<file path="src/rtl/mips32_pkg.sv">
// Shared definitions for the MIPS32 issue-stage hazard scoreboard.
// Holds the opcode encodings used by the test programs, the architectural
// register address width and the scoreboard state encoding.
package mips32_pkg;

  localparam int REG_AW = 5;

  localparam logic [5:0] OP_ADD  = 6'b000000;
  localparam logic [5:0] OP_OR   = 6'b000011;
  localparam logic [5:0] OP_LW   = 6'b001000;
  localparam logic [5:0] OP_ADDI = 6'b001010;
  localparam logic [5:0] OP_HLT  = 6'b111111;

  typedef enum logic [1:0] {
    RUN    = 2'd0,
    DRAIN  = 2'd1,
    HALTED = 2'd2
  } sb_state_t;

endpackage

</file>
<file path="src/rtl/mips32_sb_cell.sv">
// One scoreboard entry: a countdown of cycles until the register's pending
// result becomes readable, plus a flag recording whether the producer was a
// load (its value only exists at write-back, so it cannot be bypassed early).
module mips32_sb_cell
  import mips32_pkg::*;
#(
  parameter int WB_LAT = 3,
  parameter int CW     = $clog2(WB_LAT + 1)
) (
  input  logic          clk_i,
  input  logic          rst_i,
  input  logic          set_i,
  input  logic          is_load_i,
  output logic [CW-1:0] cnt_o,
  output logic          ld_o
);

  logic [CW-1:0] cnt_q, cnt_d;
  logic          ld_q,  ld_d;

  // A new producer reloads the full latency and wins over the decrement;
  // otherwise a nonzero count ticks down once per cycle.
  always_comb begin
    cnt_d = cnt_q;
    ld_d  = ld_q;
    if (set_i) begin
      cnt_d = CW'(WB_LAT);
      ld_d  = is_load_i;
    end else if (cnt_q != '0) begin
      cnt_d = cnt_q - CW'(1);
    end
  end

  // Entry storage, cleared on reset so nothing is pending after start-up.
  always_ff @(posedge clk_i) begin
    if (rst_i) begin
      cnt_q <= '0;
      ld_q  <= 1'b0;
    end else begin
      cnt_q <= cnt_d;
      ld_q  <= ld_d;
    end
  end

  assign cnt_o = cnt_q;
  assign ld_o  = ld_q;

endmodule

</file>
<file path="src/rtl/mips32_hazard_scoreboard.sv">
// Issue-stage interlock between ID and EX of the pipelined MIPS32 core.
// Tracks in-flight register writes with per-register countdowns, stalls an
// instruction whose sources are not yet readable, and sequences the HLT
// drain (RUN -> DRAIN -> HALTED).
// Optional build macro MIPS32_SB_FORWARD_EN: an EX/MEM bypass exists, so only
// a load result in its first cycle after issue blocks a consumer.
module mips32_hazard_scoreboard
  import mips32_pkg::*;
#(
  parameter int NREGS  = 32,
  parameter int WB_LAT = 3,
  parameter int SCW    = 16
) (
  input  logic                     clk1_i,
  input  logic                     rst_i,
  input  logic                     issue_valid_i,
  input  logic [$clog2(NREGS)-1:0] issue_rs_i,
  input  logic [$clog2(NREGS)-1:0] issue_rt_i,
  input  logic                     issue_uses_rs_i,
  input  logic                     issue_uses_rt_i,
  input  logic                     issue_wr_en_i,
  input  logic [$clog2(NREGS)-1:0] issue_rd_i,
  input  logic                     issue_is_load_i,
  input  logic                     issue_halt_i,
  input  logic                     flush_i,
  output logic                     stall_o,
  output logic                     issue_fire_o,
  output logic                     halted_o,
  output logic [NREGS-1:0]         pending_mask_o,
  output logic [SCW-1:0]           stall_cycles_o
);

  localparam int AW = $clog2(NREGS);
  localparam int CW = $clog2(WB_LAT + 1);

  logic [CW-1:0]    cnt [NREGS];
  logic [NREGS-1:0] ld_vec;
  logic             rs_busy;
  logic             rt_busy;
  sb_state_t        state_q, state_d;
  logic [SCW-1:0]   stall_cycles_q, stall_cycles_d;

  // R0 is hard-wired zero, so it never has a pending write.
  assign cnt[0]    = '0;
  assign ld_vec[0] = 1'b0;

  for (genvar r = 1; r < NREGS; r++) begin : g_cell
    logic set_r;
    assign set_r = issue_fire_o && issue_wr_en_i && (issue_rd_i == AW'(r));

    mips32_sb_cell #(
      .WB_LAT (WB_LAT),
      .CW     (CW)
    ) u_cell (
      .clk_i     (clk1_i),
      .rst_i     (rst_i),
      .set_i     (set_r),
      .is_load_i (issue_is_load_i),
      .cnt_o     (cnt[r]),
      .ld_o      (ld_vec[r])
    );
  end

  // A register is pending for as long as its countdown is running.
  always_comb begin
    pending_mask_o = '0;
    for (int r = 0; r < NREGS; r++) begin
      pending_mask_o[r] = (cnt[r] != '0);
    end
  end

`ifdef MIPS32_SB_FORWARD_EN
  // With the bypass only a load in its first in-flight cycle is unavailable;
  // ALU results reach the consumer without a bubble.
  assign rs_busy = (issue_rs_i != '0) && ld_vec[issue_rs_i] &&
                   (cnt[issue_rs_i] == CW'(WB_LAT));
  assign rt_busy = (issue_rt_i != '0) && ld_vec[issue_rt_i] &&
                   (cnt[issue_rt_i] == CW'(WB_LAT));
`else
  // Without a bypass any pending write blocks the reader until write-back.
  logic unused_ld;
  assign unused_ld = ^ld_vec;
  assign rs_busy   = (issue_rs_i != '0) && (cnt[issue_rs_i] != '0);
  assign rt_busy   = (issue_rt_i != '0) && (cnt[issue_rt_i] != '0);
`endif

  // Stall on a source hazard or whenever the pipe is draining/halted; a
  // flush only suppresses this cycle's fire and leaves older writes in flight.
  always_comb begin
    stall_o      = issue_valid_i && ((state_q != RUN) ||
                                     (issue_uses_rs_i && rs_busy) ||
                                     (issue_uses_rt_i && rt_busy));
    issue_fire_o = issue_valid_i && !stall_o && !flush_i;
  end

  // HLT sequencing: only a HLT that actually fires starts the drain, and the
  // core reports halted once every in-flight write has landed.
  always_comb begin
    state_d = state_q;
    unique case (state_q)
      RUN:     if (issue_fire_o && issue_halt_i) state_d = DRAIN;
      DRAIN:   if (pending_mask_o == '0)         state_d = HALTED;
      HALTED:  state_d = HALTED;
      default: state_d = RUN;
    endcase
  end

  // Saturating count of stalled cycles for performance statistics.
  always_comb begin
    stall_cycles_d = stall_cycles_q;
    if (stall_o && (stall_cycles_q != '1)) begin
      stall_cycles_d = stall_cycles_q + SCW'(1);
    end
  end

  // State and statistics registers; reset from any state returns to RUN.
  always_ff @(posedge clk1_i) begin
    if (rst_i) begin
      state_q        <= RUN;
      stall_cycles_q <= '0;
    end else begin
      state_q        <= state_d;
      stall_cycles_q <= stall_cycles_d;
    end
  end

  assign halted_o       = (state_q == HALTED);
  assign stall_cycles_o = stall_cycles_q;

endmodule

</file>
<file path="config.mk">
export PLATFORM = asap7
export DESIGN_NAME = mips32_hazard_scoreboard
export DESIGN_NICKNAME = d
export VERILOG_FILES = /design/src/rtl/mips32_pkg.sv /design/src/rtl/mips32_sb_cell.sv /design/src/rtl/mips32_hazard_scoreboard.sv
export SDC_FILE = /design/constraint.sdc
export NUM_CORES = 1
export LEC_CHECK = 0
export ABC_AREA = 1
export BUFFER_PORTS_ARGS = -buffer_cell BUFx3_ASAP7_75t_R
export CAP_MARGIN = 20
export CORE_MARGIN = 1.5
export CORE_UTILIZATION = 35
export CORNER = BC
export DETAILED_ROUTE_END_ITERATION = 10
export HOLD_SLACK_MARGIN = 15.0
export PLACE_DENSITY = 0.64
export SYNTH_ARGS = -nofsm -noshare
export SYNTH_HDL_FRONTEND = slang
export SYNTH_SLANG_ARGS = --single-unit
</file>
<file path="constraint.sdc">
# times in ps, capacitances in fF
create_clock -name clk1_i -period 250 [get_ports clk1_i]
set_input_delay 37.5 -clock clk1_i [delete_from_list [all_inputs] [get_ports clk1_i]]
set_output_delay 37.5 -clock clk1_i [all_outputs]
set_load 2 [all_outputs]
</file>
<file path="asap7_excerpts/config.mk">
# From asap7/config.mk (excerpt)
# A value set with ?= is a default, which the design's own settings replace.
export DONT_USE_CELLS          = *x1p*_ASAP7* *xp*_ASAP7*
export DONT_USE_CELLS          += SDF* ICG*
export MIN_ROUTING_LAYER       ?= M2
export MIN_CLK_ROUTING_LAYER   ?= M4
export MAX_ROUTING_LAYER       ?= M7
</file>
<file path="asap7_excerpts/tech.lef">
# From asap7/lef/asap7_tech_1x_201209.lef (excerpt)
LAYER M1
  TYPE ROUTING ;
  DIRECTION VERTICAL ;
  PITCH 0.036 ;
  WIDTH 0.018 ;
END M1
LAYER M2
  TYPE ROUTING ;
  DIRECTION HORIZONTAL ;
  WIDTH 0.018 ;
  PITCH 0.045 0.036 ;
END M2
LAYER M3
  TYPE ROUTING ;
  DIRECTION VERTICAL ;
  PITCH 0.036 ;
  WIDTH 0.018 ;
END M3
LAYER M4
  TYPE ROUTING ;
  DIRECTION HORIZONTAL ;
  PITCH 0.048 ;
  WIDTH 0.024 ;
END M4
LAYER M5
  TYPE ROUTING ;
  DIRECTION VERTICAL ;
  PITCH 0.048 ;
  WIDTH 0.024 ;
END M5
LAYER M6
  TYPE ROUTING ;
  DIRECTION HORIZONTAL ;
  PITCH 0.064 ;
  WIDTH 0.032 ;
END M6
LAYER M7
  TYPE ROUTING ;
  DIRECTION VERTICAL ;
  PITCH 0.064 ;
  WIDTH 0.032 ;
  TYPE ROUTING ;
  DIRECTION VERTICAL ;
END M7
# From asap7/lef/asap7sc7p5t_28_R_1x_220121a.lef (excerpt)
SITE asap7sc7p5t
  CLASS CORE ;
  SIZE 0.054 BY 0.270 ;
END asap7sc7p5t
</file>
<file path="asap7_excerpts/setRC.tcl">
# From asap7/setRC.tcl (excerpt)
# Resistance in kohm and capacitance in fF, per um of wire. Final timing uses extracted values instead.
set_layer_rc -layer M2 -resistance 4.62311E-02 -capacitance 1.84542E-01
set_layer_rc -layer M3 -resistance 3.63251E-02 -capacitance 1.53955E-01
set_layer_rc -layer M4 -resistance 2.03083E-02 -capacitance 1.89434E-01
set_layer_rc -layer M5 -resistance 1.93005E-02 -capacitance 1.71593E-01
set_layer_rc -layer M6 -resistance 1.18619E-02 -capacitance 1.76146E-01
set_layer_rc -layer M7 -resistance 1.25311E-02 -capacitance 1.47030E-01
set_wire_rc -signal -resistance 3.23151E-02 -capacitance 1.73323E-01
set_wire_rc -clock -resistance 5.13971E-02 -capacitance 1.44549E-01
</file>
<file path="asap7_excerpts/cells.lib">
/* An excerpt, not the whole library; the values are those that the flow read. It holds, for a
   selection of cell families, the type with the most instances after synthesis of the first run. It
   also covers part of the worst setup path after layout of the first run. Delay tables are given
   for some arcs of that path, cut to the rows and columns near its slews and loads. Units and
   nominal conditions, the same in each file, are given once. Everything else is left out. */
/* asap7/lib/NLDM/asap7sc7p5t_AO_RVT_FF_nldm_211120.lib.gz */
library (asap7sc7p5t_AO_RVT_FF_nldm_211120) {
  delay_model : table_lookup;
  capacitive_load_unit (1,ff);
  leakage_power_unit : "1pW";
  time_unit : "1ps";
  voltage_unit : "1V";
  input_threshold_pct_fall : 50;
  input_threshold_pct_rise : 50;
  nom_temperature : 0;
  nom_voltage : 0.77;
  output_threshold_pct_fall : 50;
  output_threshold_pct_rise : 50;
  slew_lower_threshold_pct_fall : 10;
  slew_lower_threshold_pct_rise : 10;
  slew_upper_threshold_pct_fall : 90;
  slew_upper_threshold_pct_rise : 90;
  operating_conditions (PVT_0P77V_0C) {
    process : 1;
    temperature : 0;
    voltage : 0.77;
  }
  lu_table_template (delay_template_7x7_x1) {
    variable_1 : input_net_transition;
    variable_2 : total_output_net_capacitance;
  }
  cell (AO21x2_ASAP7_75t_R) {
    area : 0.10206;
    pin (Y) {
      direction : output;
      function : "(A1 * A2) + (B)";
      timing () {
        related_pin : "A1";
        timing_sense : positive_unate;
        timing_type : combinational;
        cell_fall (delay_template_7x7_x1) {
          index_1 ("20, 40");
          index_2 ("1.44, 2.88, 5.76, 11.52");
          values ( \
            "22.0523, 24.496, 28.6071, 35.6786", \
            "27.2385, 29.7824, 33.9619, 41.2392" \
          );
        }
      }
    }
    pin (A1) {
      direction : input;
      capacitance : 0.619635;
    }
    pin (A2) {
      direction : input;
      capacitance : 0.635558;
    }
    pin (B) {
      direction : input;
      capacitance : 0.635811;
    }
  }
  cell (AOI21x1_ASAP7_75t_R) {
    area : 0.11664;
    pin (Y) {
      direction : output;
      function : "(!A1 * !B) + (!A2 * !B)";
      timing () {
        related_pin : "A2";
        timing_sense : negative_unate;
        timing_type : combinational;
        cell_fall (delay_template_7x7_x1) {
          index_1 ("10, 20");
          index_2 ("0.36, 0.72, 1.44, 2.88, 5.76, 11.52");
          values ( \
            "6.09042, 6.92913, 8.51255, 11.4528, 17.2284, 28.7081", \
            "7.27869, 8.257, 10.0469, 13.3079, 19.2672, 30.7599" \
          );
        }
      }
    }
    pin (A1) {
      direction : input;
      capacitance : 1.23979;
    }
    pin (A2) {
      direction : input;
      capacitance : 1.08977;
    }
    pin (B) {
      direction : input;
      capacitance : 1.24162;
    }
  }
}
/* asap7/lib/NLDM/asap7sc7p5t_INVBUF_RVT_FF_nldm_220122.lib.gz */
library (asap7sc7p5t_INVBUF_RVT_FF_nldm_211120) {
  lu_table_template (delay_template_7x7_x1) {
    variable_1 : input_net_transition;
    variable_2 : total_output_net_capacitance;
  }
  cell (BUFx3_ASAP7_75t_R) {
    area : 0.08748;
    pin (Y) {
      direction : output;
      function : "A";
      timing () {
        related_pin : "A";
        timing_sense : positive_unate;
        timing_type : combinational;
        cell_rise (delay_template_7x7_x1) {
          index_1 ("5, 10");
          index_2 ("1.44, 2.88");
          values ( \
            "11.5991, 13.2707", \
            "13.1278, 14.7776" \
          );
        }
      }
    }
    pin (A) {
      direction : input;
      capacitance : 0.693513;
    }
  }
  cell (INVx1_ASAP7_75t_R) {
    area : 0.04374;
    leakage_power () {
      value : 32.6162;
    }
    pin (Y) {
      direction : output;
      function : "!A";
    }
    pin (A) {
      direction : input;
      capacitance : 0.683716;
    }
  }
  cell (INVx2_ASAP7_75t_R) {
    area : 0.05832;
    pin (Y) {
      direction : output;
      function : "!A";
      timing () {
        related_pin : "A";
        timing_sense : negative_unate;
        timing_type : combinational;
        cell_rise (delay_template_7x7_x1) {
          index_1 ("10, 20");
          index_2 ("1.44, 2.88, 5.76");
          values ( \
            "6.27745, 8.52927, 12.3304", \
            "8.25895, 11.2629, 15.8389" \
          );
        }
      }
    }
    pin (A) {
      direction : input;
      capacitance : 1.32045;
    }
  }
}
/* asap7/lib/NLDM/asap7sc7p5t_SIMPLE_RVT_FF_nldm_211120.lib.gz */
library (asap7sc7p5t_SIMPLE_RVT_FF_nldm_250407) {
  lu_table_template (delay_template_7x7) {
    variable_1 : input_net_transition;
    variable_2 : total_output_net_capacitance;
  }
  cell (NAND2x1_ASAP7_75t_R) {
    area : 0.08748;
    cell_leakage_power : 73.0228;
    leakage_power () {
      value : 73.0228;
    }
    pin (Y) {
      direction : output;
      function : "(!A) + (!B)";
      timing () {
        related_pin : "B";
        timing_sense : negative_unate;
        timing_type : combinational;
        cell_rise (delay_template_7x7) {
          index_1 ("5, 10, 20");
          index_2 ("0.72, 1.44");
          values ( \
            "6.22961, 8.31209", \
            "7.80387, 9.91639", \
            "10.0462, 12.84" \
          );
        }
      }
    }
    pin (A) {
      direction : input;
      capacitance : 1.07898;
    }
    pin (B) {
      direction : input;
      capacitance : 1.08055;
    }
  }
  cell (NOR2x1_ASAP7_75t_R) {
    area : 0.08748;
    cell_leakage_power : 45.8729;
    leakage_power () {
      value : 45.8729;
    }
    pin (Y) {
      direction : output;
      function : "(!A * !B)";
      timing () {
        related_pin : "B";
        timing_sense : negative_unate;
        timing_type : combinational;
        cell_fall (delay_template_7x7) {
          index_1 ("10, 20, 40");
          index_2 ("1.44, 2.88");
          values ( \
            "9.07232, 12.5792", \
            "11.4265, 15.6103", \
            "14.5169, 20.0074" \
          );
        }
      }
    }
    pin (A) {
      direction : input;
      capacitance : 1.08944;
    }
    pin (B) {
      direction : input;
      capacitance : 1.10419;
    }
  }
}
/* asap7/lib/NLDM/asap7sc7p5t_SEQ_RVT_FF_nldm_220123.lib */
library (asap7sc7p5t_SEQ_RVT_FF_nldm_220123) {
  lu_table_template (delay_template_7x7) {
    variable_1 : input_net_transition;
    variable_2 : total_output_net_capacitance;
  }
  cell (DFFHQNx1_ASAP7_75t_R) {
    area : 0.2916;
    leakage_power () {
      value : 150.698;
    }
    pin (QN) {
      direction : output;
      function : "IQN";
      timing () {
        related_pin : "CLK";
        timing_sense : non_unate;
        timing_type : rising_edge;
        cell_fall (delay_template_7x7) {
          index_1 ("10, 20");
          index_2 ("2.88, 5.76");
          values ( \
            "43.095, 51.954", \
            "45.8049, 54.6668" \
          );
        }
      }
    }
    pin (CLK) {
      direction : input;
      capacitance : 0.52201;
    }
    pin (D) {
      direction : input;
      capacitance : 0.62135;
    }
    ff (IQN,IQNN) {
      clocked_on : "CLK";
      next_state : "!D";
    }
  }
}
</file>
## Word-level counts from Yosys, hierarchy flattened

Cells that the tools add are included.

- Output and inout bits: 51
- Memory bits (read-only): 0
- Latch bits: 0
- Logic and storage cells: 291
- Flip-flop bits (word level): 80
- RAM bits: 0
- Memories kept: 0
- Input bits: 24

- Bitwise gates (word level): 2
- Eq/ne operators: 36
- Reductions and logical operators: 115
- $lt $le $gt $ge: 2
- Div/mod/pow operators: 0
- Muxes and demuxes: 71
- Shift-type cells: 0
- $add $sub $neg: 32
- Multipliers: 0

Operators by type and width:

| operator | number |
|---|---|
| $mux W2 | 68 |
| $reduce_bool A2 Y1 | 65 |
| $eq A5 B5 Y1 const B | 16 |
| $sub A2 B1 Y2 const B | 31 |
| $logic_and A1 B1 Y1 | 41 |
| $eq A5 B4 Y1 const B | 8 |
| $logic_not A32 Y1 | 1 |
| $bmux W2 S5 | 2 |
| $eq A5 B3 Y1 const B | 4 |
| $add A16 B1 Y16 const B | 1 |
| $ne A16 B16 Y1 const B | 1 |
| $ge A6 B6 Y1 const B | 2 |
| $not A5 Y6 | 2 |
| $eq A5 B2 Y1 const B | 2 |
| $reduce_bool A5 Y1 | 2 |
| $pmux W2 S3 | 1 |
| $eq A5 B1 Y1 const B | 1 |
| $ne A2 B2 Y1 const B | 2 |
| $eq A2 B1 Y1 const B | 1 |
| $eq A2 B2 Y1 const B | 1 |
| $logic_not A1 Y1 | 2 |
| $logic_not A2 Y1 | 1 |
| $logic_or A1 B1 Y1 | 2 |
| $reduce_and A2 Y1 | 1 |

## Logic depth before layout (Yosys ltp)

Gate-level depths: netlist of the first run.

- Word-level depth: 16
- Mapped depth: 15
- Gate-level depth less buffers: 14

## Cells and area by module

From an unflattened synthesis of the first run, not the netlist that was laid out.

- Cells, all modules: 838
- Area, all modules: 104.203 um^2

Modules (own cells, without submodules):

| module | cells an instance | sequential area each (um^2) | times used | area an instance (um^2) |
|---|---|---|---|---|
| mips32_sb_cell | 14 | 0.875 | 31 | 1.925 |
| mips32_hazard_scoreboard | 404 | 5.249 | 1 | 44.542 |

## Least setup slack after synthesis of the first run

No wires, ideal clock.

- Kind: reg2reg
- Start: register stall_cycles_q[0] (netlist: stall_cycles_o[0])
- End: register stall_cycles_q[10] (netlist: stall_cycles_o[10])
- Setup slack: -8.7 ps
- Required time: 236.1 ps
- Stages on the path, launching flop included: 16
- Library setup time: 13.9 ps
- Period minus slack after synthesis: 258.7 ps
- Buffers on the path: 1
- Data arrival time: 244.8 ps
- Cell sequence: DFFHQNx1 -> NOR2x2 -> AND2x4 -> NAND2x2 -> NOR2x2 -> NAND2x2 -> NOR2x2 -> NAND2x2 -> NOR2x2 -> NAND2x2 -> NOR2x2 -> AND2x4 -> NOR2x2 -> BUFx6f -> NAND2x1 -> AOI21x1

- Word-level cells in the longest chain between the ends: 2
- Elaborated cells between the ends (all ways): 3
- Those cells by class: add/sub: 1; eq/ne: 1; reduce/logical: 1

RTL lines:

| item | RTL line | text |
|---|---|---|
| from (decl) | mips32_hazard_scoreboard.sv:41 | `logic [SCW-1:0] stall_cycles_q, stall_cycles_d;` |
| from (signal assigned) | mips32_hazard_scoreboard.sv:123 | `stall_cycles_q <= stall_cycles_d;` |
| branches (longest 2 deep; another with $add A16 B1 Y16) | n/a |  |

Several ways; the timed one is not identified.
A chain may end at the register's enable or synchronous reset.

## Worst setup path after layout of the first run

- Start: register g_cell[30].u_cell.cnt_q[0]
- End: output port stall_o

- Word-level cells in the longest chain between the ends: 9
- Elaborated cells between the ends (all ways): 15
- Those cells by class: mux: 6; reduce/logical: 9

RTL lines:

| item | RTL line | text |
|---|---|---|
| from (decl) | mips32_sb_cell.sv:18 | `logic [CW-1:0] cnt_q, cnt_d;` |
| from (signal assigned) | mips32_sb_cell.sv:40 | `cnt_q <= cnt_d;` |
| $bmux W2 S5 | mips32_hazard_scoreboard.sv:83 | `assign rs_busy = (issue_rs_i != '0) && (cnt[issue_rs_i] != '0);` |
| $mux W2 (not written as such) (2 in series) | mips32_hazard_scoreboard.sv:83 |  |
| $reduce_bool A2 Y1 | mips32_hazard_scoreboard.sv:83 |  |
| $logic_and A1 B1 Y1 | mips32_hazard_scoreboard.sv:83 |  |
| $logic_and A1 B1 Y1 | mips32_hazard_scoreboard.sv:91 | `(issue_uses_rs_i && rs_busy) \|\|` |
| $logic_or A1 B1 Y1 | mips32_hazard_scoreboard.sv:90 | `stall_o = issue_valid_i && ((state_q != RUN) \|\|` |
| $logic_or A1 B1 Y1 (*) | mips32_hazard_scoreboard.sv:91 |  |
| $logic_and A1 B1 Y1 (*) | mips32_hazard_scoreboard.sv:90 |  |
| to (decl) | mips32_hazard_scoreboard.sv:26 | `output logic stall_o,` |

Every way passes the cells marked *; elsewhere a longest branch is shown, timed or not. The select of a mux whose other input is x is not followed.

## The excerpt's cells in the synthesized netlist of the first run

Instances and area:

| cell | number | area (um^2) |
|---|---|---|
| INVx1 | 102 | 4.461 |
| DFFHQNx1 | 80 | 23.328 |
| NAND2x1 | 75 | 6.561 |
| NOR2x1 | 71 | 6.211 |
| AOI21x1 | 46 | 5.365 |
| INVx2 | 7 | 0.408 |
| BUFx3 | 5 | 0.437 |
| other types (23) | 220 | 27.862 |
| total | 606 | 74.635 |

## Slew, load and delay along the final worst setup path of the first run

With extracted wires. A load is pins plus wire; the timer also models wire resistance, so a delay can differ from the table's value at that load.

- Kind: reg2out
- Launch clock arrival: 48.2 ps

Arcs:

| cell | arc | edges | input wire delay (ps) | input transition (ps) | fanout | load (fF) | arc delay (ps) | output arrival (ps) |
|---|---|---|---|---|---|---|---|---|
| DFFHQNx1 | CLK to QN | rise to fall | 0.0 | 18.4 | 2 | 2.94 | 45.5 | 93.6 |
| NAND2x2 | A to Y | fall to rise | 0.2 | 25.4 | 4 | 5.48 | 19.4 | 113.3 |
| NAND2x1 | A to Y | rise to fall | 1.8 | 25.9 | 1 | 1.20 | 9.4 | 124.4 |
| NAND2x1 | B to Y | fall to rise | 0.1 | 12.2 | 1 | 1.17 | 9.7 | 134.2 |
| NOR2x1 | B to Y | rise to fall | 0.1 | 13.0 | 1 | 1.61 | 10.1 | 144.4 |
| AOI21x1 | A2 to Y | fall to rise | 0.3 | 13.0 | 1 | 1.17 | 10.5 | 155.2 |
| AOI21x1 | A2 to Y | rise to fall | 0.1 | 14.3 | 1 | 1.14 | 8.5 | 163.8 |
| NAND2x1 | B to Y | fall to rise | 0.1 | 12.7 | 1 | 1.24 | 10.0 | 173.9 |
| AOI21x1 | A2 to Y | rise to fall | 0.1 | 13.0 | 2 | 3.59 | 13.3 | 187.3 |
| AO21x2 | A1 to Y | fall to fall | 0.2 | 21.4 | 2 | 3.11 | 24.9 | 212.4 |
| INVx2 | A to Y | fall to rise | 0.8 | 13.1 | 2 | 1.70 | 7.3 | 220.5 |
| BUFx3 | A to Y | rise to rise | 0.1 | 8.7 | 1 | 2.26 | 13.6 | 234.2 |

- Data arrival time: 234.4 ps
- Required time: 212.5 ps
- Setup slack: -21.9 ps

==> results of run 1 <==
==> synth_stat cells, drive strengths merged, types with 3 or more instances <==
| cell type | count |
|---|---|
| AND2 | 14 |
| AND5 | 31 |
| AOI21 | 46 |
| AOI22 | 66 |
| BUF | 30 |
| DFFHQN | 80 |
| INV | 109 |
| NAND2 | 81 |
| NAND3 | 10 |
| NOR2 | 81 |
| OA21 | 3 |
| OAI21 | 20 |
| OR2 | 5 |
| OR4 | 6 |
| OR5 | 3 |
| XOR2 | 13 |
==> area by class of cell <==
class | instances | area (um2) | share of cell area
Tie cell | 1 | 0.0437 | 0.000469
Inverter | 109 | 4.93 | 0.0528
Tap cell | 106 | 3.09 | 0.0331
Clock buffer | 13 | 1.90 | 0.0203
Timing Repair Buffer | 150 | 14.3 | 0.153
Sequential cell | 80 | 23.3 | 0.250
Multi-Input combinational cell | 387 | 45.5 | 0.488
Clock inverter | 3 | 0.219 | 0.00234
==> cell families after synthesis <==
kind of cell / count (synthesis) / share of synthesized area
simple gates: 233 / 0.313
compound gates: 140 / 0.245
buf+inv: 139 / 0.101
flops: 80 / 0.313
xor+xnor: 13 / 0.0279
other cells: 1 / 0.000586
==> routing by layer <==
metal,up-vias,global-route usage,routed length [um]
M7,-,0,0
M6,0,0,0
M5,2,0.0188,51
M4,65,0.0220,157
M3,328,0.142,880
M2,3106,0.155,683
M1,2279,-,-
==> cell usage in the layout (no fill, tap or decap) <==
cell type  Yosys  routed
BUFx24         0       1
AO21x1         2       1
INVx1        102      98
BUFx6f         2      21
AOI21x1       46      46
INVx3          0       3
AOI22x1       66      66
OAI22x1        1       1
XOR2x2        13      13
NOR2x2        10      11
AND2x2        12      12
BUFx4          0       9
OR4x1          6       6
AND5x1        31      31
OR5x1          3       3
NAND2x2        6      33
BUFx3          5     127
OR2x2          5       5
BUFx12         0       2
DFFHQNx1      80      80
OA21x2         3       3
INVx2          7      11
BUFx2         21       3
TIELOx1        1       1
NOR2x1        71      71
NAND3x2        1       1
NAND3x1        9       9
AO21x2         0       1
AOI211x1       2       2
AND2x4         2       2
OAI21x1       20      20
AND3x1         2       2
NAND2x1       75      48
==> stage by stage <==
| step | utilization | power (W) | hold WS, ps |
|---|---|---|---|
| floorplan | - | 0.000605 | 35.4 |
| global placement | 0.418 | 0.000651 | 36.5 |
| detailed placement | 0.418 | 0.000652 | 36.7 |
| CTS | 0.436 | 0.00102 | 20.6 |
| global route | 0.447 | 0.00105 | 20.0 |
| finish | 0.447 | 0.00103 | 21.3 |
==> critical path, delay by kind of cell (launching register included) <==
kind / cells / cell delay [ps]
flops: 1 / 45
simple gates: 5 / 59
buf+inv: 2 / 21
compound gates: 4 / 57
==> flip-flops by register name (all words and copies together), names as in the netlist <==
name / flops
g_cell.u_cell.cnt_o: 62
stall_cycles_o: 16
state_q: 2
==> report_power, final <==
group	internal, W	leakage (nW)	total, W	switching [W]
Combinational	0.0000619	50.8	0.000162	0.000101
Sequential	0.000482	13.2	0.000484	0.00000194
Clock	0.000204	1.79	0.000381	0.000177
Total	0.000748	65.8	0.00103	0.000280
==> final timing paths <==
path | cells past startpoint | startpoint | endpoint
worst max-delay path | 11 | g_cell[30].u_cell.cnt_o[0]$_SDFFE_PP0P_ | stall_o
worst min-delay path | 2 | rst_i | stall_cycles_o[6]$_SDFFE_PP0P_
worst max register to register | 15 | stall_cycles_o[0]$_SDFFE_PP0P_ | stall_cycles_o[9]$_SDFFE_PP0P_
worst min register to register | 1 | stall_cycles_o[15]$_SDFFE_PP0P_ | stall_cycles_o[15]$_SDFFE_PP0P_
==> what timing repair did <==
item	4_1_cts	5_1_grt
hold buffers	2	0
hold endpoints to repair	1	0
gates cloned	1	3
gates resized for setup	17	37
endpoints found under the setup margin	9	72
setup buffers	10	8
pin swaps	13	31
==> impl_results.md, run 1 <==
* Clock Skews at 3.54 ps
* DIE AREA at 310 um2
* Die X at 17.6 um
* Maximum VDD drop at 3.22 mV
* Share of cells above drive strength 1 at 0.347
* HP Class: in2reg
* Worst-path fanout max at 4
* Largest net degree at the start of global routing at 32
* DPL Wire Length at 1360 um
* Root buffer cell: BUFx4
* CTS tree: done
* Placed cells at 812
* Clock Tree Buf Depth at 2
* Synth unique cells at 30
* Total congestion overflow at 0
* Core Box Area at 209 um2
* Mapped Area at 74.6 um2
* Required time of the worst setup path at 213 ps
* Layout fillers at 994
* N_diodes at 0
* Wirelength per Cell at 2.09 um
* Slew headroom at 0.700
* Critical-path top delay cell: DFFHQNx1
* Reg clk slew, reported paths at 19 ps
* Initial Utilization at 0.358
* Total Wirelength at 1770 um
* Post-DRT Antenna Nets at 0
* Slew Limit Fails at 0
* H-Tree Level Count at 3
* Row count at 53
* Initial drt markers at 127
* Vias per cell at 6.81
* Max incr delay on CP at 45 ps
* Mapped Cells at 606
* Synth top area share at 0.313
* Layout Cells excl Fill at 849
* Max Cap Viol at 0
* Sequential area share after synthesis at 0.313
* Power per cell area at 11000 mW/mm2
* Nets@finish at 762
* Top cells by area, synth: DFFHQNx1 31%, AOI22x1 13%, NAND2x1 8.8%
* Mapped Nets at 630
* Final hold vios at 0
* Final Cycle Share at 1.09
* Post-layout worst setup margin at -21.9 ps
* Post-synth top area cell: DFFHQNx1
* Design area at 93.3 um2
* First-pass GRT wire length at 2740 um
* Die H at 17.6 um
* Unrepaired setup endpoints after global routing: true
* Synth warnings at 1
* Setup TNS at -39.7 ps
* Cell Chain, Critical Path: NAND2x2 -> NAND2x1 -> NAND2x1 -> NOR2x1 -> AOI21x1 -> AOI21x1 -> NAND2x1 -> AOI21x1 -> AO21x2 -> INVx2 -> BUFx3
* Final Critical Period at 272 ps
* R2R setup slack at -2 ps
* Fmax at 3.68 GHz
* Number of synthesized register bits at 80
* Arrival time at the worst endpoint at 234 ps
* TritonRoute pass-1 iters at 4
* Class of the most critical setup path: reg2out
* Final Setup Violations at 6
* Clk sinks at 80
* DR vias at 5780
* Worst-Skew Late Latency at 49 ps
* Placer congestion estimate at 0.571
* Placed Area at 87.2 um2
* # IOs at 75
* Area grow syn2layout at 25.0%
* Failing checks: negative setup slack
* Main synth FF type: DFFHQNx1
* TritonCTS Buffers at 9
* Port Buffers at 72
* DP Worst Slack at -12.3 ps
* Status: finished, violations left
* Synth Area per Inst at 0.123 um2
* CP Launch Type: flip-flop
* Total track usage at 0.0697
* CP endpoint kind: output pin
* Vias in the first global route at 5495
* Async set-or-reset flop fraction in the synthesized netlist at 0
* Residual DRC at 0
* Worst-Margin Slew at 96.1 ps
* P_leak at 65.8 nW
No activity file was read; power rests on OpenSTA's default activity.
==> inputs of run 2 (changes only) <==
--- a/config.mk
+++ b/config.mk
@@ -5,7 +5,6 @@
 export SDC_FILE = /design/constraint.sdc
 export NUM_CORES = 1
 export LEC_CHECK = 0
-export ABC_AREA = 1
 export BUFFER_PORTS_ARGS = -buffer_cell BUFx3_ASAP7_75t_R
 export CAP_MARGIN = 20
 export CORE_MARGIN = 1.5
==> run 2 against run 1 <==
The flow still finishes with violations (negative setup slack). First-iteration DRC count down 20%. Critical path depth down 1. Worst setup slack worse by 41 ps. Via count up 0.42%. Clock skew down 0.059 ps. Non-clock buffer count up 54. Core utilization up 4.2 points. Flip-flop and latch count unchanged. Wire length down 1.7%. Clock power down 9.2%. Sequential share of layout area up 1.6 points. Maximum frequency down 13%. Critical path type unchanged.
==> impl_results.md, run 2 <==
* Max Cap Viol at 0 (unchanged)
* M2 Resource Use GR at 0.164 (was 0.155)
* Total Wirelength at 1740 um (was 1770 um)
* Vias per cell at 7.06 (was 6.81)
* R2R setup slack at -41 ps (was -2 ps)
* Most common cell after layout, fill and taps aside: BUFx3 (unchanged)
* Placed cells at 792 (was 812)
* Area of the multi-input gates at 36.5 um2 (was 45.5 um2)
* Core Box Area at 179 um2 (was 209 um2)
* Mapped Cells at 532 (was 606)
* Sequential area share after synthesis at 0.360 (was 0.313)
* Required time of the worst setup path at 213 ps (about the same)
* TritonRoute pass-1 iters at 3 (was 4)
* Setup TNS at -2354 ps (was -39.7 ps)
* Synth warnings at 1 (unchanged)
* Synth Area per Inst at 0.122 um2 (was 0.123 um2)
* Total congestion overflow at 0 (unchanged)
* Post-DRT Antenna Nets at 0 (unchanged)
* Unrepaired setup endpoints after global routing: true (unchanged)
* Root buffer cell: BUFx4 (unchanged)
* Class of the most critical setup path: reg2out (unchanged)
* Worst-Skew Late Latency at 49 ps (about the same)
* Critical R2R Capture: g_cell[7].u_cell.cnt_o[0]$_SDFFE_PP0P_ (was stall_cycles_o[9]$_SDFFE_PP0P_)
* H-Tree Level Count at 3 (unchanged)
* Row count at 49 (was 53)
* Slew headroom at 0.755 (was 0.700)
* Layout fillers at 917 (was 994)
* Worst-path fanout max at 2 (was 4)
* Vias in the first global route at 5367 (was 5495)
* Clock Skews at 3.48 ps (was 3.54 ps)
* Synth cell count leaders: 92 x INVx1, 80 x DFFHQNx1, 45 x AND3x1 (was 102 x INVx1, 80 x DFFHQNx1, 75 x NAND2x1)
* DR vias at 5804 (was 5780)
* Synth unique cells at 37 (was 30)
* Max reg flops at 62 (unchanged)
* Status: finished, violations left (unchanged)
* Area grow syn2layout at 35.3% (was 25.0%)
* # IOs at 75 (unchanged)
* CP endpoint kind: output pin (unchanged)
* Top cells by area, synth: DFFHQNx1 36%, INVx1 6.2%, AND3x1 6.1% (was DFFHQNx1 31%, AOI22x1 13%, NAND2x1 8.8%)
* R2r worst-path depth at 12 (was 15)
* Total track usage at 0.0758 (was 0.0697)
* Nets@finish at 743 (was 762)
* Worst hold endpoint: g_cell[12].u_cell.cnt_o[1]$_SDFFE_PP0P_ (was stall_cycles_o[6]$_SDFFE_PP0P_)
* Mapped Nets at 556 (was 630)
* Initial drt markers at 102 (was 127)
* Wirelength per Cell at 2.12 um (was 2.09 um)
* Hold_sp: rst_i (unchanged)
* Largest net degree at the start of global routing at 36 (was 32)
* Part of the power in registers at 0.485 (was 0.471)
* Main synth FF type: DFFHQNx1 (unchanged)
* Mapped Area at 64.9 um2 (was 74.6 um2)
* Maximum VDD drop at 3.94 mV (was 3.22 mV)
* Critical Path Source: g_cell[18].u_cell.cnt_o[1]$_SDFFE_PP0P_ (was g_cell[30].u_cell.cnt_o[0]$_SDFFE_PP0P_)
* Worst-Margin Slew at 78.4 ps (was 96.1 ps)
* Clock Tree Buf Depth at 2 (unchanged)
* Seq. cell area at 23.3 um2 (unchanged)
* Power per cell area at 11400 mW/mm2 (was 11000 mW/mm2)
* Die X at 16.6 um (was 17.6 um)
* N_diodes at 0 (unchanged)
* Hold Path Cell Cnt at 3 (was 2)
* Reg-to-reg startpoint: g_cell[18].u_cell.cnt_o[1]$_SDFFE_PP0P_ (was stall_cycles_o[0]$_SDFFE_PP0P_)
* Post-synth top area cell: DFFHQNx1 (unchanged)
* Layout Cells excl Fill at 822 (was 849)
* M3 global-route usage at 0.155 (was 0.142)
* Synth top area share at 0.360 (was 0.313)
* Comb power frac at 0.169 (was 0.158)
* Die H at 16.6 um (was 17.6 um)
* Final Setup Violations at 80 (was 6)
* P_leak at 65.2 nW (was 65.8 nW)
* Placer congestion estimate at 0.585 (was 0.571)
* CP Launch Type: flip-flop (unchanged)
* Clk sinks at 80 (unchanged)
* Final hold vios at 0 (unchanged)
* CTS tree: done (unchanged)
* M4 usage at 0.0317 (was 0.0220)
* Total power at 0.000998 W (was 0.00103 W)
* Pint at 0.000740 W (was 0.000748 W)
* Share of cells above drive strength 1 at 0.417 (was 0.347)
* Sw Pwr at 0.000259 W (was 0.000280 W)
* Reg clk slew, reported paths at 18 ps (was 19 ps)
* First-pass GRT wire length at 2710 um (was 2740 um)
* DPL Wire Length at 1390 um (was 1360 um)
* DIE AREA at 276 um2 (was 310 um2)
* Clock share of power at 0.346 (was 0.371)
* Switching share of power at 0.259 (was 0.272)
* Slew Limit Fails at 0 (unchanged)
* TritonCTS Buffers at 9 (unchanged)
* HP Class: in2reg (unchanged)
* Arrival time at the worst endpoint at 275 ps (was 234 ps)
* Top-count cell post-synth: INVx1 (unchanged)
* Initial Utilization at 0.362 (was 0.358)
* Failing checks: negative setup slack (unchanged)
* Commonest cells after routing, fill and taps aside: 190 x BUFx3, 92 x INVx1, 80 x DFFHQNx1, 43 x AND3x1, 38 x NAND2x1 (was 127 x BUFx3, 98 x INVx1, 80 x DFFHQNx1, 71 x NOR2x1, 66 x AOI22x1)
* Fmax at 3.20 GHz (was 3.68 GHz)
* Final Cycle Share at 1.25 (was 1.09)
* Port Buffers at 72 (unchanged)
* Async set-or-reset flop fraction in the synthesized netlist at 0 (unchanged)
* Number of synthesized register bits at 80 (unchanged)
* Post-layout worst setup margin at -62.5 ps (was -21.9 ps)
* GR peak layer: M2 (unchanged)
* Residual DRC at 0 (unchanged)
* Final Critical Period at 312 ps (was 272 ps)
-- run 2: cell count changes in the layout (fill, tap and decap cells not counted), moves of 26 or more --
cell,change
AOI22x1,-65
BUFx3,+63
NOR2x1,-51
AOI21x1,-42
AND3x1,+41
OR3x1,+33
AO32x1,+28
AND5x1,-26
-- run 2: per-layer routing --
metal / vias up / wire length (um)
M3: 356 / 863
M1: 2259 / -
M5: 0 / 44
M7: - / 0
M2: 3144 / 649
M4: 45 / 183
M6: 0 / 0
-- run 2: logic make-up after synthesis --
group                  Yosys count  synth area share
other                            1          0.000674
buffers and inverters          120            0.0985
and+or+nand+nor                228             0.338
DFF                             80             0.360
AOI/OAI and AO/OA              103             0.203
-- run 2: cell type report --
type | count | share of cell area
Clock buffer | 13 | 0.0189
Clock inverter | 3 | 0.00283
Inverter | 92 | 0.0459
Multi-Input combinational cell | 331 | 0.416
Sequential cell | 80 | 0.266
Tap cell | 98 | 0.0326
Tie cell | 1 | 0.000499
Timing Repair Buffer | 204 | 0.218
-- run 2: power by group through the flow --
stage / Combinational (W) / Sequential (W) / Clock [W]
final: 0.000169 / 0.000484 / 0.000346
after global routing: 0.000175 / 0.000484 / 0.000363
after CTS: 0.000172 / 0.000484 / 0.000349
after detailed placement: 0.000136 / 0.000503 / 0
after global placement: 0.000135 / 0.000503 / 0
after floorplan: 0.0000975 / 0.000503 / 0
-- run 2: what timing repair did --
| action | 4_1_cts | 5_1_grt |
|---|---|---|
| setup buffers | 13 | 2 |
| hold buffers | 2 | 0 |
| pin swaps | 28 | 10 |
| resized for setup | 24 | 7 |
| setup endpoints to repair | 76 | 80 |
| hold endpoints to repair | 1 | 0 |
-- run 2: worst max-delay path by stage --
| stage | depth (start not counted) | slack (ps) | end |
|---|---|---|---|
| 4_1_cts | 10 | -63 | issue_fire_o |
| 5_1_grt | 10 | -73 | issue_fire_o |
| 3_5_place_dp | 11 | -36 | g_cell[7].u_cell.cnt_o[0]$_SDFFE_PP0P_ |
| 3_3_place_gp | 11 | -35 | state_q[0]$_SDFFE_PP0P_ |
| 2_1_floorplan | 11 | -27 | g_cell[14].u_cell.cnt_o[0]$_SDFFE_PP0P_ |
| 6_report | 10 | -62 | issue_fire_o |
-- run 2: stage by stage --
stage,worst slack (ps),cell area [um2],util,hold slack [ps]
final,-62.5,87.7,0.489,20.0
after global routing,-72.7,87.7,0.489,18.2
after CTS,-62.6,87.9,0.490,19.0
after detailed placement,-36.0,83.4,0.465,46.9
after global placement,-34.7,83.4,0.465,46.4
after floorplan,-27.0,66.5,-,37.0
-- run 2: worst max-delay path, cell delays in order, from the launching register on --
cell	delay, ps
DFFHQNx1	44
NAND3x1	10
OA211x2	27
OR4x1	22
OA211x2	27
OR4x1	25
BUFx3	14
AOI22x1	14
BUFx6f	15
AND2x2	14
BUFx3	13
==> inputs of run 3 (changes only) <==
--- a/config.mk
+++ b/config.mk
@@ -6,13 +6,12 @@
 export NUM_CORES = 1
 export LEC_CHECK = 0
 export BUFFER_PORTS_ARGS = -buffer_cell BUFx3_ASAP7_75t_R
-export CAP_MARGIN = 20
 export CORE_MARGIN = 1.5
 export CORE_UTILIZATION = 35
 export CORNER = BC
 export DETAILED_ROUTE_END_ITERATION = 10
 export HOLD_SLACK_MARGIN = 15.0
-export PLACE_DENSITY = 0.64
+export PLACE_DENSITY = 0.68
 export SYNTH_ARGS = -nofsm -noshare
 export SYNTH_HDL_FRONTEND = slang
 export SYNTH_SLANG_ARGS = --single-unit
==> run 3 against run 2 <==
Power decreased by 7.0%. Hold slack gained 2.4 ps. Sequential power is essentially flat. Die area unchanged. Worst setup slack better by 5.6 ps. Wire length rose by 0.92%. Non-clock buffer count is 11 lower. Clock-buffer cell count stayed put. First-iteration DRC count rose by 58%. Global-route usage fell by 0.082 points. Critical path depth fell by 2. The run still ends with negative setup slack unresolved. Via count up 0.72%.
==> impl_results.md, run 3 (same netlist as run 2, synthesis figures left out) <==
* Placer congestion estimate at 0.595 (was 0.585)
* Fin util at 0.477 (was 0.489)
* Total congestion overflow at 0 (unchanged)
* Worst hold endpoint: g_cell[2].u_cell.cnt_o[0]$_SDFFE_PP0P_ (was g_cell[12].u_cell.cnt_o[1]$_SDFFE_PP0P_)
* Initial Utilization at 0.362 (unchanged)
* CP endpoint kind: output pin (unchanged)
* Critical R2R Capture: g_cell[31].u_cell.cnt_o[0]$_SDFFE_PP0P_ (was g_cell[7].u_cell.cnt_o[0]$_SDFFE_PP0P_)
* Maximum VDD drop at 3.80 mV (was 3.94 mV)
* TritonRoute pass-1 iters at 4 (was 3)
* TritonCTS Buffers at 9 (unchanged)
* Layout Cells excl Fill at 810 (was 822)
* Max reg flops at 62 (unchanged)
* Total track usage at 0.0750 (was 0.0758)
* Worst-Skew Late Latency at 48 ps (was 49 ps)
* Final hold vios at 0 (unchanged)
* First-pass GRT wire length at 2690 um (was 2710 um)
* Status: finished, violations left (unchanged)
* Residual DRC at 0 (unchanged)
* M3 routed WL at 831 um (was 863 um)
* Hold_sp: issue_rd_i[1] (was rst_i)
* Commonest cells after routing, fill and taps aside: 183 x BUFx3, 92 x INVx1, 80 x DFFHQNx1, 43 x AND3x1, 41 x NAND2x1 (was 190 x BUFx3, 92 x INVx1, 80 x DFFHQNx1, 43 x AND3x1, 38 x NAND2x1)
* Sw Pwr at 0.000244 W (was 0.000259 W)
* Clock Tree Buf Depth at 2 (unchanged)
* DIE AREA at 276 um2 (unchanged)
* Final Critical Period at 307 ps (was 312 ps)
* R2r worst-path depth at 11 (was 12)
* Class of the most critical setup path: reg2out (unchanged)
* Vias in the first global route at 5392 (was 5367)
* Arrival time at the worst endpoint at 269 ps (was 275 ps)
* Hold Path Cell Cnt at 3 (unchanged)
* H-Tree Level Count at 3 (unchanged)
* P_leak at 63.2 nW (was 65.2 nW)
* Placed Area at 83.1 um2 (was 83.4 um2)
* Reg clk slew, reported paths at 18 ps (about the same)
* Worst-path fanout max at 3 (was 2)
* Initial drt markers at 161 (was 102)
* WL M2 at 659 um (was 649 um)
* Post-layout worst setup margin at -56.8 ps (was -62.5 ps)
* CTS tree: done (unchanged)
* Wirelength per Cell at 2.17 um (was 2.12 um)
* DR WL M4 at 199 um (was 183 um)
* R2R setup slack at -25 ps (was -41 ps)
* Nets@finish at 732 (was 743)
* Share of cells above drive strength 1 at 0.397 (was 0.417)
* Max Cap Viol at 0 (unchanged)
* CP Launch Type: flip-flop (unchanged)
* Required time of the worst setup path at 213 ps (about the same)
* HP Class: in2reg (unchanged)
* Total power at 0.000928 W (was 0.000998 W)
* Placed cells at 788 (was 792)
* Vias per cell at 7.22 (was 7.06)
* N_diodes at 0 (unchanged)
* Row count at 49 (unchanged)
* Unrepaired setup endpoints after global routing: true (unchanged)
* Total Wirelength at 1760 um (was 1740 um)
* Failing checks: negative setup slack (unchanged)
* Comb power frac at 0.146 (was 0.169)
* Core Box Area at 179 um2 (unchanged)
* Clk sinks at 80 (unchanged)
* Switching share of power at 0.263 (was 0.259)
* Pint at 0.000684 W (was 0.000740 W)
* Slew headroom at 0.656 (was 0.755)
* Final Cycle Share at 1.23 (was 1.25)
* WHS at 22.4 ps (was 20.0 ps)
* Largest net degree at the start of global routing at 45 (was 36)
* Die X at 16.6 um (unchanged)
* Worst-Margin Slew at 110 ps (was 78.4 ps)
* Final Setup Violations at 72 (was 80)
* Root buffer cell: BUFx4 (unchanged)
* DPL Wire Length at 1380 um (was 1390 um)
* Area grow syn2layout at 31.8% (was 35.3%)
* Slew Limit Fails at 0 (unchanged)
* Part of the power in registers at 0.522 (was 0.485)
* Clock share of power at 0.333 (was 0.346)
* Port Buffers at 72 (unchanged)
* Fmax at 3.26 GHz (was 3.20 GHz)
* DR vias at 5846 (was 5804)
* Power per cell area at 10900 mW/mm2 (was 11400 mW/mm2)
* # IOs at 75 (unchanged)
* Layout fillers at 904 (was 917)
* Die H at 16.6 um (unchanged)
* Design area at 85.5 um2 (was 87.7 um2)
* Reg-to-reg startpoint: g_cell[6].u_cell.cnt_o[0]$_SDFFE_PP0P_ (was g_cell[18].u_cell.cnt_o[1]$_SDFFE_PP0P_)
* Most common cell after layout, fill and taps aside: BUFx3 (unchanged)
* Clock Skews at 2.82 ps (was 3.48 ps)
* Post-DRT Antenna Nets at 0 (unchanged)
## run 3: cell types whose count changed in the layout (fill, tap and decap cells not counted), moves of 3 or more
cell / delta
NAND2x1: +3
BUFx12f: -5
AO22x2: -4
NAND2x2: -3
BUFx3: -7
AO22x1: +4
## run 3: how the worst max path moves through the flow
stage / startpoint / endpoint / slack (ps) / depth (start not counted)
after floorplan: issue_rs_i[1] / g_cell[14].u_cell.cnt_o[0]$_SDFFE_PP0P_ / -27 / 11
after global placement: issue_rs_i[1] / g_cell[14].u_cell.cnt_o[0]$_SDFFE_PP0P_ / -33 / 11
after detailed placement: issue_rs_i[1] / g_cell[14].u_cell.cnt_o[0]$_SDFFE_PP0P_ / -36 / 10
after CTS: g_cell[16].u_cell.cnt_o[0]$_SDFFE_PP0P_ / stall_o / -57 / 8
after global routing: g_cell[18].u_cell.cnt_o[1]$_SDFFE_PP0P_ / stall_o / -65 / 8
final: g_cell[16].u_cell.cnt_o[0]$_SDFFE_PP0P_ / stall_o / -57 / 8
## run 3: repair_timing
item                                   in CTS  in global routing
setup endpoints to repair                  70                 80
gates resized for setup                     4                  6
gates cloned                                0                  0
setup buffers                               4                  2
endpoints found under the hold margin       1                  0
hold buffers                                2                  0
pin swaps                                  35                 10
## run 3: final cells by class
| cell class | count | area (um2) | share of cell area |
|---|---|---|---|
| sequential | 80 | 23.3 | 0.273 |
| inverter | 92 | 4.02 | 0.0471 |
| multi-input combinational | 331 | 36.3 | 0.425 |
| timing repair buffer | 193 | 17.3 | 0.203 |
| tie | 1 | 0.0437 | 0.000512 |
| clock buffer | 13 | 1.46 | 0.0171 |
| clock inverter | 2 | 0.146 | 0.00171 |
| tap | 98 | 2.86 | 0.0334 |
## run 3: per-stage QoR
step / TNS (ps) / worst slack, ps
6_report: -1297 / -56.8
3_3_place_gp: -1770 / -33.4
5_1_grt: -1735 / -65.0
4_1_cts: -1019 / -56.8
2_1_floorplan: -711 / -27.0
3_5_place_dp: -1963 / -35.6
## run 3: routing by layer
layer	share of wire	up-vias	global-route usage
M5	0.038	0	0.0259
M3	0.47	399	0.146
M4	0.11	53	0.0233
M1	-	2236	-
M7	0	-	0
M2	0.38	3158	0.170
M6	0	0	0
## run 3: worst max-delay path, cell delays in order, from the launching register on
cell and delay (ps):
DFFHQNx1 43, NAND2x1 13, OA211x2 25, OR4x1 24
OA211x2 28, OR4x1 26, AO32x1 30, AND2x2 19
BUFx3 14
## run 3: power groups by stage
stage               Combinational (W)  Sequential (W)  Clock, W
floorplan                   0.0000975        0.000503         0
global placement             0.000128        0.000503         0
detailed placement           0.000129        0.000503         0
CTS                          0.000133        0.000485  0.000310
global route                 0.000140        0.000484  0.000325
finish                       0.000135        0.000484  0.000309
